===== src/rtl/bru_pkg.sv =====
// Shared definitions for the branch resolve unit: RISC-V funct3 encodings and
// the layout of one stored result entry.
package bru_pkg;

   localparam logic [2:0] F3_BEQ  = 3'b000;
   localparam logic [2:0] F3_BNE  = 3'b001;
   localparam logic [2:0] F3_SLT  = 3'b010;
   localparam logic [2:0] F3_SLTU = 3'b011;
   localparam logic [2:0] F3_BLT  = 3'b100;
   localparam logic [2:0] F3_BGE  = 3'b101;
   localparam logic [2:0] F3_BLTU = 3'b110;
   localparam logic [2:0] F3_BGEU = 3'b111;

   // The SLT/SLTU result is a single bit; the upper result bits are always zero.
   localparam int SLT_BIT_W = 1;
   localparam int FLAG_W    = 2 + SLT_BIT_W;

   typedef struct packed {
      logic taken;
      logic illegal;
      logic slt_bit;
   } bru_flags_t;

endpackage


===== src/rtl/bru_cmp_core.sv =====
// Combinational operand comparator: equality, unsigned less-than and signed
// less-than for DATA_W-bit operands.
module bru_cmp_core #(
   parameter int DATA_W = 32
) (
   input  logic [DATA_W-1:0] op_a_i,
   input  logic [DATA_W-1:0] op_b_i,
   output logic              eq_o,
   output logic              lt_o,
   output logic              ltu_o
);

   logic low_ltu;

   assign eq_o    = (op_a_i == op_b_i);
   assign ltu_o   = (op_a_i < op_b_i);
   assign low_ltu = (op_a_i[DATA_W-2:0] < op_b_i[DATA_W-2:0]);

   // Differing signs: a is smaller exactly when a is the negative one.
   assign lt_o = (op_a_i[DATA_W-1] != op_b_i[DATA_W-1]) ? op_a_i[DATA_W-1] : low_ltu;

endmodule


===== src/rtl/branch_resolve_unit.sv =====
// Registered branch / SLT resolution stage with a 2-entry skid buffer.
// Define BRU_TARGET_EN to add branch target computation and misalign flagging.
module branch_resolve_unit
   import bru_pkg::*;
#(
   parameter int DATA_W = 32
) (
   input  logic              clk_i,
   input  logic              rst_i,
   input  logic              flush_i,
   input  logic              in_valid_i,
   output logic              in_ready_o,
   input  logic [DATA_W-1:0] op_a_i,
   input  logic [DATA_W-1:0] op_b_i,
   input  logic [2:0]        funct3_i,
   input  logic              is_branch_i,
`ifdef BRU_TARGET_EN
   input  logic [DATA_W-1:0] pc_i,
   input  logic [DATA_W-1:0] imm_i,
   output logic [DATA_W-1:0] target_o,
   output logic              misalign_o,
`endif
   output logic              out_valid_o,
   input  logic              out_ready_i,
   output logic              taken_o,
   output logic [DATA_W-1:0] slt_res_o,
   output logic              illegal_o
);

   logic       eq, lt, ltu;
   logic       accept;
   bru_flags_t in_flags;

   logic       m_valid_q, m_valid_d, s_valid_q, s_valid_d;
   bru_flags_t m_flags_q, m_flags_d, s_flags_q, s_flags_d;
`ifdef BRU_TARGET_EN
   logic [DATA_W-1:0] in_target;
   logic [DATA_W-1:0] m_target_q, m_target_d, s_target_q, s_target_d;
   assign in_target = pc_i + imm_i;
`endif

   bru_cmp_core #(.DATA_W(DATA_W)) u_cmp (
      .op_a_i (op_a_i),
      .op_b_i (op_b_i),
      .eq_o   (eq),
      .lt_o   (lt),
      .ltu_o  (ltu)
   );

   always_comb begin
      // NOTE: every signal assigned here gets a default first so no path infers a latch.
      in_flags = '0;
      if (is_branch_i) begin
         unique case (funct3_i)
            F3_BEQ:  in_flags.taken = eq;
            F3_BNE:  in_flags.taken = !eq;
            F3_BLT:  in_flags.taken = lt;
            F3_BGE:  in_flags.taken = !lt;
            F3_BLTU: in_flags.taken = ltu;
            F3_BGEU: in_flags.taken = !ltu;
            default: in_flags.illegal = 1'b1;
         endcase
      end else begin
         unique case (funct3_i)
            F3_SLT:  in_flags.slt_bit = lt;
            F3_SLTU: in_flags.slt_bit = ltu;
            default: in_flags.illegal = 1'b1;
         endcase
      end
   end

   // Depends only on stored state and flush, never on out_ready_i.
   assign in_ready_o = !s_valid_q && !flush_i;
   assign accept     = in_valid_i && in_ready_o;

   always_comb begin
      m_valid_d = m_valid_q;
      s_valid_d = s_valid_q;
      m_flags_d = m_flags_q;
      s_flags_d = s_flags_q;
`ifdef BRU_TARGET_EN
      m_target_d = m_target_q;
      s_target_d = s_target_q;
`endif
      if (flush_i) begin
         m_valid_d = 1'b0;
         s_valid_d = 1'b0;
      end else if (!m_valid_q || out_ready_i) begin
         // M is free or draining: refill from S first to keep FIFO order.
         if (s_valid_q) begin
            m_valid_d = 1'b1;
            m_flags_d = s_flags_q;
            s_valid_d = 1'b0;
`ifdef BRU_TARGET_EN
            m_target_d = s_target_q;
`endif
         end else begin
            m_valid_d = accept;
            if (accept) begin
               m_flags_d = in_flags;
`ifdef BRU_TARGET_EN
               m_target_d = in_target;
`endif
            end
         end
      end else if (accept) begin
         s_valid_d = 1'b1;
         s_flags_d = in_flags;
`ifdef BRU_TARGET_EN
         s_target_d = in_target;
`endif
      end
   end

   // NOTE: payload registers are reset too, since outputs must read zero out of reset.
   always_ff @(posedge clk_i or posedge rst_i) begin
      if (rst_i) begin
         m_valid_q <= 1'b0;
         s_valid_q <= 1'b0;
         m_flags_q <= '0;
         s_flags_q <= '0;
`ifdef BRU_TARGET_EN
         m_target_q <= '0;
         s_target_q <= '0;
`endif
      end else begin
         // NOTE: non-blocking assignments so every flop samples pre-edge values.
         m_valid_q <= m_valid_d;
         s_valid_q <= s_valid_d;
         m_flags_q <= m_flags_d;
         s_flags_q <= s_flags_d;
`ifdef BRU_TARGET_EN
         m_target_q <= m_target_d;
         s_target_q <= s_target_d;
`endif
      end
   end

   assign out_valid_o = m_valid_q;
   assign taken_o     = m_flags_q.taken;
   assign illegal_o   = m_flags_q.illegal;
   assign slt_res_o   = {{(DATA_W-1){1'b0}}, m_flags_q.slt_bit};
`ifdef BRU_TARGET_EN
   assign target_o    = m_target_q;
   assign misalign_o  = m_flags_q.taken && (m_target_q[1:0] != 2'b00);
`endif

endmodule


===== config.mk =====
export PLATFORM = asap7
export DESIGN_NAME = branch_resolve_unit
export DESIGN_NICKNAME = d
export VERILOG_FILES = /design/src/rtl/bru_pkg.sv /design/src/rtl/bru_cmp_core.sv /design/src/rtl/branch_resolve_unit.sv
export SDC_FILE = /design/constraint.sdc
export NUM_CORES = 1
export LEC_CHECK = 0
export BUFFER_PORTS_ARGS = -buffer_cell BUFx2_ASAP7_75t_R
export CAP_MARGIN = 20
export CORE_MARGIN = 1
export CORE_UTILIZATION = 49
export CORNER = BC
export CTS_CLUSTER_DIAMETER = 10
export DETAILED_ROUTE_END_ITERATION = 8
export GPL_TIMING_DRIVEN = 0
export PLACE_DENSITY_LB_ADDON = 0.08
export SLEW_MARGIN = 20
export SYNTH_ARGS = -nofsm -noshare
export SYNTH_HDL_FRONTEND = slang
export SYNTH_HIERARCHICAL = 1
export SYNTH_MINIMUM_KEEP_SIZE = 0
export SYNTH_SLANG_ARGS = --single-unit

===== constraint.sdc =====
# times in ps, capacitances in fF
create_clock -name clk_i -period 310 [get_ports clk_i]
set_input_delay 15.5 -clock clk_i [delete_from_list [all_inputs] [get_ports clk_i]]
set_output_delay 15.5 -clock clk_i [all_outputs]
set_load 0.5 [all_outputs]

# [Word-level counts from Yosys, hierarchy flattened]
# Index checks and enable logic that the tools add are counted.
[word_totals] regBits=8 output_inout_bits=36 wordCells=54
[classes] magnitude_cmp=2 n_eq_ne=9 mux=16 n_bitwise=2 reduce_logical=17
[op_table] operator="32-bit == test" n=1
[op_table] operator="32-bit < comparator" n=1
[op_table] operator="31-bit < comparator" n=1
[op_table] operator="3-bit == test, second input constant" n=4
[op_table] operator="1-bit two-way mux" n=12
[op_table] operator="3-bit by 2-bit == test with 1-bit output, second input constant" n=2
[op_table] operator="1-bit zero test" n=6
[op_table] operator="3-bit two-way mux" n=2
[op_table] operator="1-bit one-hot mux with 6 select lines" n=1
[op_table] operator="3-bit AND reduction" n=2
[op_table] operator="6-bit OR reduction" n=1
[op_table] operator="2-bit nonzero test" n=2
[op_table] operator="3-bit by 1-bit == test with 1-bit output, second input constant" n=1
[op_table] operator="3-bit zero test" n=1
[op_table] operator="3-bit nonzero test" n=1
[op_table] operator="1-bit logical AND" n=2
[op_table] operator="1-bit inverter" n=2
[op_table] operator="1-bit one-hot mux with 2 select lines" n=1
[op_table] operator="2-bit OR reduction" n=1
[op_table] operator="1-bit logical OR" n=1
[op_table] operator="1-bit inequality test" n=1

# [Depth between registers and ports, before layout]
# Gate-level depths: netlist (run 1).
[logic_depth] ltp_word=7 ltp_mapped=11

# [Hierarchy]
# The synthesis (run 1) kept the hierarchy.
[modules_own_cells] mod="bru_cmp_core" n_inst=1 cells_each=182 area_each_um2=19.041 seq_area_each_um2=0.000
[modules_own_cells] mod="branch_resolve_unit" n_inst=1 cells_each=92 area_each_um2=10.468 seq_area_each_um2=3.033

# [Least setup slack after synthesis (run 1)]
# Ideal clock, no wire load.
[synth_path] path_type="in2reg" from="input port op_a_i[28]" to="register m_flags_q, in the netlist taken_o" setup_ps=14.7 arrival_time_ps=219.1 setup_slack_ps=76.2 path_stages=11 path_buffers=0 path_cell_list="XNOR2x2 > AND3x1 > AND4x1 > AND3x1 > AND3x1 > OA31x2 > OAI21x1 > XOR2x2 > AND4x1 > OR4x1 > AO22x2"
[synth_between] elab_chain_len=7 word_cells_on_any_way=11
[synth_lines] element="start: declaration" line="branch_resolve_unit.sv:13" source="input logic [DATA_W-1:0] op_a_i,"
[synth_lines] element="31-bit < comparator (*)" line="bru_cmp_core.sv:17" source="assign low_ltu = (op_a_i[DATA_W-2:0] < op_b_i[DATA_W-2:0]);"
[synth_lines] element="1-bit two-way mux (*)" line="bru_cmp_core.sv:20" source="assign lt_o = (op_a_i[DATA_W-1] != op_b_i[DATA_W-1]) ? op_a_i[DATA_W-1] : low_ltu;"
[synth_lines] element="net lt" line="branch_resolve_unit.sv:30" source="logic eq, lt, ltu;"
[synth_lines] element="1-bit zero test" line="branch_resolve_unit.sv:58" source="F3_BGE: in_flags.taken = !lt;"
[synth_lines] element="1-bit one-hot mux with 6 select lines (*)" line="branch_resolve_unit.sv:54" source="unique case (funct3_i)"
[synth_lines] element="1-bit two-way mux (*)" line="branch_resolve_unit.sv:53" source="if (is_branch_i) begin"
[synth_lines] element="3-bit two-way mux (*)" line="branch_resolve_unit.sv:99" source="if (accept) begin"
[synth_lines] element="3-bit two-way mux (*)" line="branch_resolve_unit.sv:90" source="if (s_valid_q) begin"
[synth_lines] element="end signal: assignment" line="branch_resolve_unit.sv:130" source="m_flags_q <= m_flags_d;"
[synth_lines] element="end: declaration" line="branch_resolve_unit.sv:35" source="bru_flags_t m_flags_q, m_flags_d, s_flags_q, s_flags_d;"
# The timed path passes the listed nets; every way through them passes the cells marked *. The select of a mux whose other input is x is not followed.
# A chain may end at the register's enable or synchronous reset.

# [Worst setup path in the final report (run 1)]
[layout_path] from="input port op_a_i[27]" to="register m_flags_q, in the netlist taken_o"
# Same word-level chain as after synthesis.

==> results of run 1 <==
-- layout make-up --
type,instances,area [sq um]
multi-input combinational,183,21.64
fill,363,19.64
timing repair buffer,79,5.759
sequential,8,3.033
buffer,34,2.639
inverter,47,2.114
tie,39,1.706
tap,56,1.633
clock buffer,3,0.2187
-- path summary, 6_finish.rpt --
check / startpoint / cells after the start / endpoint / slack, ps
setup / recovery: op_a_i[27] / 12 / taken_o / 80
min in group clk_i: flush_i / 3 / s_valid_q / 10
hold reg to reg: s_flags_q[0] / 1 / s_flags_q[0] / 41
hold / removal: rst_i / 3 / illegal_o / 10
max in group asynchronous: rst_i / 3 / out_valid_o / 291
setup reg to reg: s_valid_q / 6 / s_flags_q[2] / 160
-- metrics by stage --
stage	std cells	utilization, %
6_report	449	66.36
5_1_grt	449	66.36
4_1_cts	449	66.36
3_5_place_dp	444	65.73
3_3_place_gp	444	65.73
2_1_floorplan	311	-
-- power by group --
| group | total, mW | internal, mW | switching (mW) |
|---|---|---|---|
| Combinational | 0.154 | 0.0908 | 0.0627 |
| Sequential | 0.0459 | 0.0408 | 0.00518 |
| Clock | 0.0265 | 0.0130 | 0.0136 |
| Total | 0.226 | 0.145 | 0.0815 |
-- repair_timing --
action                                 CTS  global route
endpoints found under the hold margin   10             0
gates resized for setup                  0             0
hold buffers                             2             0
setup endpoints to repair                0             0
-- critical path, stage by stage --
cell and delay, ps:
BUFx2 16, XNOR2x1 18, AND3x1 21, AND4x1 24, AND3x1 21, AND3x1 18
OA31x2 22, OAI21x1 9, XOR2x2 24, AND4x1 24, OR4x1 14, AO22x2 15
-- synthesized netlist by cell type (2+ instances only) --
library cell	count
AO221x1	4
NOR3x1	3
OR3x1	5
AO21x1	16
OR4x1	2
BUFx6f	2
OR2x2	6
NOR2x1	5
INVx1	45
AND4x1	7
AND2x2	19
BUFx2	31
XOR2x2	3
AO32x1	2
OAI21x1	3
AND3x1	15
OA211x2	14
OA21x2	8
AOI21x1	4
OA31x2	3
AO22x1	4
DFFASRHQNx1	8
XNOR2x1	5
NAND2x1	8
MAJx2	15
XNOR2x2	23
-- cells by family after synthesis --
family / count (synthesis) / synth area share, %
AND/OR/NAND/NOR: 74 / 24.06
XOR/XNOR: 31 / 17.09
flip-flops: 8 / 10.28
adder cells (fa/ha/maj): 15 / 6.670
other: 2 / 0.2964
AO/OA/AOI/OAI: 63 / 25.49
buffers and inverters: 81 / 16.11
-- routing by layer --
layer	vias up	global-route usage (%)	routed length, um
M2	1242	14.32	211
M6	0	0	0
M4	68	2.784	53
M1	1094	-	-
M7	-	0	0
M5	0	5.453	73
M3	161	14.56	256
-- sequential cells by signal, indices dropped and copies added, names as in the netlist --
| signal | count |
|---|---|
| taken_o | 1 |
| out_valid_o | 1 |
| s_valid_q | 1 |
| slt_res_o | 1 |
| illegal_o | 1 |
| s_flags_q | 3 |
==> run summary, run 1 <==
Largest area contributor in the netlist: XNOR2x2
Routed wire length: 594 um
Crit path DAT: 244 ps
Max frequency: 4.350 GHz
Die Area: 95.26 sq um
Clock transition at the registers of the reported paths: 12 ps
Synth Flop Type: DFFASRHQNx1
Root Buffer: BUFx2
Pwr Density: 5835 nW/um^2
Number of global-route vias before repair: 2491
Port bufs: 77
CTS tree: built
GR Util All Layers: 7.543%
Syn avg cell area: 0.1077 sq um
Die height: 9.760 um
Std-Cell Rows: 28
Layout Skew: 0.9603 ps
Clock buffer depth: 2
Flops & latches, synth: 8
RSZ-0062 raised after global routing: no
Vias per cell: 5.713
Startpoint Class: primary input
Status: completed
Required @ worst endpoint: 324 ps
Post-synth top area share: 12.50%
Largest net degree at the start of global routing: 9
Mapped Cells: 274
Post-synth ARST share: 100.0%
Drt pass-1 iters: 4
Max-cap violations: 0
Pleak: 24.70 nW
Largest cells by area after synthesis: XNOR2x2 12%, DFFASRHQNx1 10%, BUFx2 7.7%
Commonest non-fill, non-tap cell in the layout: BUFx2
Setup violations, final: 0
Synth cell types: 40
Final Hold Fails: 0
Setup Fix Bufs, Post-CTS: 0
Setup slack after layout: 80.11 ps
Sequential fraction of the synthesis area: 10.28%
Worst hold slack: 9.507 ps
Area post-placement: 38.37 sq um
Mapped Area: 29.51 sq um
Core area: 58.38 sq um
Fin crit period: 229.9 ps
Area grow syn2layout: 31.27%
Critical path type: in -> reg
H-tree depth: 1
Period utilization: 74.16%
Worst-Skew Late Latency: 28 ps
HP Class: in -> async
Crit path capture type: flip-flop
Global route overflow: 0
Peak VDD IR: 0.001083 V
Clock sinks: 8
Worst Tran Pin Value: 50.48 ps
Count of final max-slew check failures: 0
Slew HR: 84.23%
Gpl congestion: 0.5399
Most frequent cells in the layout: 113 x BUFx2, 45 x INVx1, 31 x TIELOx1, 23 x XNOR2x2, 19 x AND2x2
Effective utilization at floorplan: 50.55%
Global-route wire length before repair: 990 um
Num CTS Buffers: 3
Power Total: 0.2261 mW
Initial DRC Count: 29
Die W: 9.760 um
Pre-CTS WS: 51.20 ps
WL/cell: 1.323 um
Antenna-violating nets left: 0
Antenna diodes: 0
Crit-path max FO: 4
DRC viols: 0
Ports: 109
Hpwl dp: 547.9 um
Setup_tns: 0 ps
Share of layout cells above drive strength 1: 54.71%
Final net count: 468
Ys Warns: 33
Post-Layout Inst Area: 38.74 sq um
Vias: 2565
Note: power is estimated with default switching activity, not from simulation.
==> inputs of run 2 (changes only) <==
==> constraint.sdc (replaced) <==
# times in ps, capacitances in fF
create_clock -name clk_i -period 225 [get_ports clk_i]
set_input_delay 11.25 -clock clk_i [delete_from_list [all_inputs] [get_ports clk_i]]
set_output_delay 11.25 -clock clk_i [all_outputs]
set_load 0.5 [all_outputs]
==> run summary, run 2 (synthesis results as in run 1) <==
Die Area: 95.26 sq um
RSZ-0062 raised after global routing: no
Area post-placement: 38.37 sq um
HP Class: in -> async
GR Util All Layers: 7.476%
Logic pwr share: 68.4%
Drt pass-1 iters: 3
Pwr Density: 8003 nW/um^2
Antenna diodes: 0
Std-Cell Rows: 28
Crit-path max FO: 3
Commonest non-fill, non-tap cell in the layout: BUFx2
H-tree depth: 1
Critical path type: in -> reg
Effective utilization at floorplan: 50.55%
Hpwl dp: 541.7 um
Routed wire length: 587 um
DRC viols: 0
Flop pwr share: 20.3%
Global route overflow: 0
Die height: 9.760 um
Required @ worst endpoint: 239 ps
Fin crit period: 222.5 ps
Count of final max-slew check failures: 0
Area grow syn2layout: 32.26%
Most frequent cells in the layout: 109 x BUFx2, 45 x INVx1, 31 x TIELOx1, 23 x XNOR2x2, 19 x AND2x2
Gpl congestion: 0.5461
Die W: 9.760 um
CTS tree: built
Final net count: 469
Cells after DPL: 444
Post-Layout Inst Area: 39.03 sq um
Worst Tran Pin Value: 49.08 ps
Status: completed
Largest register by flop count: s_flags_q
Crit path capture type: flip-flop
Core area: 58.38 sq um
Vias per cell: 5.702
Max frequency: 4.495 GHz
Setup violations, final: 0
Global-route wire length before repair: 978 um
Antenna-violating nets left: 0
Sw Share: 35.63%
Slew HR: 84.66%
Share of layout cells above drive strength 1: 54.82%
Max-cap violations: 0
Clock buffer depth: 2
Final Non-Filler Cells: 450
Largest net degree at the start of global routing: 9
Largest register FFs: 3
Worst-Skew Late Latency: 28 ps
Number of global-route vias before repair: 2543
Net Sw Power: 0.1113 mW
Peak VDD IR: 0.001446 V
Vias: 2566
Root Buffer: BUFx2
WL/cell: 1.304 um
Port bufs: 77
Startpoint Class: primary input
Initial DRC Count: 33
Final Hold Fails: 0
Clock sinks: 8
Clock transition at the registers of the reported paths: 11 ps
Clock group share of total power: 11.3%
Ports: 109
Internal power: 0.2010 mW
Num CTS Buffers: 3
Layout Skew: 1.432 ps
Fill cell count: 364
Pleak: 25.03 nW
Period utilization: 98.87%
Crit path DAT: 236 ps
## run 2: stage by stage
step	util [%]	hold WS (ps)	setup WS, ps	total power, mW	setup TNS, ps
floorplan	-	5.828	-2.026	0.2161	-3.942
global placement	65.73	21.28	-26.95	0.2729	-64.30
detailed placement	65.73	21.54	-27.94	0.2746	-66.48
CTS	66.36	4.868	0.1991	0.3111	0
global route	66.86	4.789	0.04632	0.3248	0
finish	66.86	4.427	2.538	0.3123	0
## run 2: what timing repair did
action | CTS | global route
hold endpoints to repair | 10 | 0
hold buffers | 2 | 0
gates resized for setup | 0 | 9
endpoints found under the setup margin | 0 | 2
setup buffers | 0 | 1
## run 2: worst max-delay path: stages
cell and delay [ps]:
BUFx2 15, XNOR2x1 18, AND3x1 20, AND2x2 16, AND4x1 23, AND3x2 24
AND5x2 30, XOR2x2 24, AND4x1 24, OR4x1 13, AO22x2 15
## run 2: path summary, 6_finish.rpt
check | slack [ps] | from | endpoint | cells past startpoint
min in group clk_i | 5 | flush_i | s_valid_q | 3
worst min-delay path | 4 | rst_i | s_valid_q | 3
worst max-delay path | 3 | op_a_i[14] | taken_o | 11
worst min register to register | 41 | s_flags_q[0] | s_flags_q[0] | 1
max in group asynchronous | 210 | rst_i | s_flags_q[2] | 3
worst max register to register | 74 | s_valid_q | s_flags_q[2] | 6
## run 2: cell type report
type	count	area, sq um	share of cell area, %
multi-input combinational	183	21.64	55.44
tie	39	1.706	4.371
tap	56	1.633	4.184
sequential	8	3.033	7.770
inverter	47	2.114	5.417
clock buffer	3	0.2187	0.5603
buffer	34	2.639	6.761
timing repair buffer	80	6.051	15.50
## run 2: power by group through the flow
| stage | Combinational [mW] | Clock, mW | Sequential (mW) |
|---|---|---|---|
| final | 0.214 | 0.0354 | 0.0633 |
| after global routing | 0.224 | 0.0373 | 0.0639 |
| after CTS | 0.212 | 0.0361 | 0.0634 |
| after detailed placement | 0.210 | 0 | 0.0643 |
| after global placement | 0.209 | 0 | 0.0642 |
| after floorplan | 0.153 | 0 | 0.0635 |
## run 2: routing by layer
layer | track usage, % | wire length, um
M7 | 0 | 0
M6 | 0 | 0
M5 | 4.705 | 62
M4 | 2.952 | 60
M3 | 14.53 | 258
M2 | 14.51 | 206
==> inputs of run 3 (changes only) <==
--- a/config.mk
+++ b/config.mk
@@ -7,7 +7,7 @@
 export LEC_CHECK = 0
 export BUFFER_PORTS_ARGS = -buffer_cell BUFx2_ASAP7_75t_R
 export CAP_MARGIN = 20
-export CORE_MARGIN = 1
+export CORE_MARGIN = 3
 export CORE_UTILIZATION = 49
 export CORNER = BC
 export CTS_CLUSTER_DIAMETER = 10
==> run summary, run 3 (synthesis results as in run 1) <==
Status: completed
Pleak: 25.07 nW
Antenna diodes: 0
H-tree depth: 1
Initial DRC Count: 42
Antenna-violating nets left: 0
Ports: 109
Flop pwr share: 20.2%
Reg area: 3.033 sq um
Sw Share: 35.63%
Setup Fix Bufs, Post-CTS: 0
Layout Skew: 1.452 ps
Clock buffer depth: 2
Die W: 13.76 um
Cells after DPL: 442
Required @ worst endpoint: 238 ps
Global route overflow: 0
Global-route wire length before repair: 1.236 mm
Fin crit period: 221.5 ps
Critical path type: in -> reg
Crit path DAT: 235 ps
Max-cap violations: 0
Num CTS Buffers: 3
R2R depth: 6
Slew HR: 84.82%
Net Sw Power: 0.1115 mW
Clock sinks: 8
Final Hold Fails: 0
Die height: 13.76 um
Die Area: 189.3 sq um
Core area: 56.29 sq um
Max frequency: 4.515 GHz
Crit path capture type: flip-flop
Crit-path max FO: 2
Root Buffer: BUFx2
Internal power: 0.2015 mW
Period utilization: 98.44%
Peak VDD IR: 0.001592 V
HP Class: in -> async
M3 routed WL: 293 um
Setup violations, final: 0
Clock transition at the registers of the reported paths: 11 ps
Drt pass-1 iters: 4
Share of layout cells above drive strength 1: 54.71%
Clock group share of total power: 11.3%
DRC viols: 0
Effective utilization at floorplan: 52.42%
Final net count: 468
Final Non-Filler Cells: 447
Multi-input gate area: 21.64 sq um
Number of global-route vias before repair: 2583
Power Total: 0.3130 mW
Std-Cell Rows: 27
Largest register by flop count: s_flags_q
Port bufs: 77
Largest net degree at the start of global routing: 9
RSZ-0062 raised after global routing: yes
Fill cell count: 372
WL M4: 145 um
Vias: 2557
Most frequent cells in the layout: 106 x BUFx2, 45 x INVx1, 31 x TIELOx1, 23 x XNOR2x2, 19 x AND2x2
Reg2reg setup slack: 76 ps
Startpoint Class: primary input
Hpwl dp: 767.1 um
Pwr Density: 8029 nW/um^2
CTS tree: built
WL/cell: 1.796 um
Vias per cell: 5.720
Worst Tran Pin Value: 48.59 ps
Count of final max-slew check failures: 0
Area grow syn2layout: 32.11%
Worst-Skew Late Latency: 28 ps
GR Util All Layers: 5.019%
Largest register FFs: 3
M2 WL: 226 um
Routed wire length: 803 um
Commonest non-fill, non-tap cell in the layout: BUFx2
Logic pwr share: 68.5%
Gpl congestion: 0.5538
[run 3: cell count changes in the layout (fill, tap and decap cells not counted)]
cell,delta
BUFx6f,+1
BUFx3,+1
BUFx2,-3
[run 3: power groups by stage]
| stage | sequential [mW] | clock, mW | combinational (mW) |
|---|---|---|---|
| finish | 0.0633 | 0.0352 | 0.214 |
| global route | 0.0640 | 0.0374 | 0.227 |
| CTS | 0.0635 | 0.0356 | 0.212 |
| detailed placement | 0.0644 | 0 | 0.211 |
| global placement | 0.0642 | 0 | 0.209 |
| floorplan | 0.0635 | 0 | 0.153 |
[run 3: final cells by class]
cell class              instances  share of cell area [%]
repair buffers                 79                   15.56
plain buffers                  34                   6.769
inverters                      47                   5.423
tie cells                      39                   4.375
clock buffers                   3                  0.5610
well taps                      54                   4.039
flip-flops and latches          8                   7.779
multi-input cells             183                   55.50
[run 3: critical path: stages]
cell and delay [ps]:
BUFx6f 10, XNOR2x2 21, AND3x1 20, AND4x1 24
AND3x1 21, AND3x1 18, OA31x2 22, OAI21x1 9
XOR2x2 25, AND4x1 23, OR4x1 14, AO22x2 15
[run 3: metrics by stage]
stage	util (%)	area, sq um	worst slack, ps	hold slack [ps]	TNS (ps)
3_3_place_gp	68.07	38.32	-26.38	21.23	-63.31
5_1_grt	69.26	38.99	-1.029	4.534	-1.029
2_1_floorplan	-	31.13	-2.026	5.828	-3.942
6_report	69.26	38.99	3.502	4.567	0
4_1_cts	68.71	38.68	0.4495	4.677	0
3_5_place_dp	68.07	38.32	-27.49	21.38	-65.29
[run 3: final timing paths]
path | startpoint | endpoint
max | op_b_i[28] | taken_o
min | rst_i | slt_res_o[0]
max reg2reg | s_valid_q | s_flags_q[2]
min reg2reg | s_flags_q[0] | s_flags_q[0]
max in group asynchronous | rst_i | taken_o
min in group clk_i | flush_i | s_valid_q
[run 3: what timing repair did]
| item | in CTS | in global routing |
|---|---|---|
| resized for setup | 0 | 14 |
| setup endpoints to repair | 0 | 2 |
| endpoints found under the hold margin | 10 | 0 |
| hold buffers | 2 | 0 |
[run 3: per-layer routing]
layer / global-route usage, % / vias to the layer above / part of all wire [%]
M6: 0 / 0 / 0
M7: 0 / - / 0
M5: 5.018 / 4 / 17
M2: 7.653 / 1235 / 28
M3: 8.111 / 153 / 36
M4: 4.592 / 71 / 18
M1: - / 1094 / -
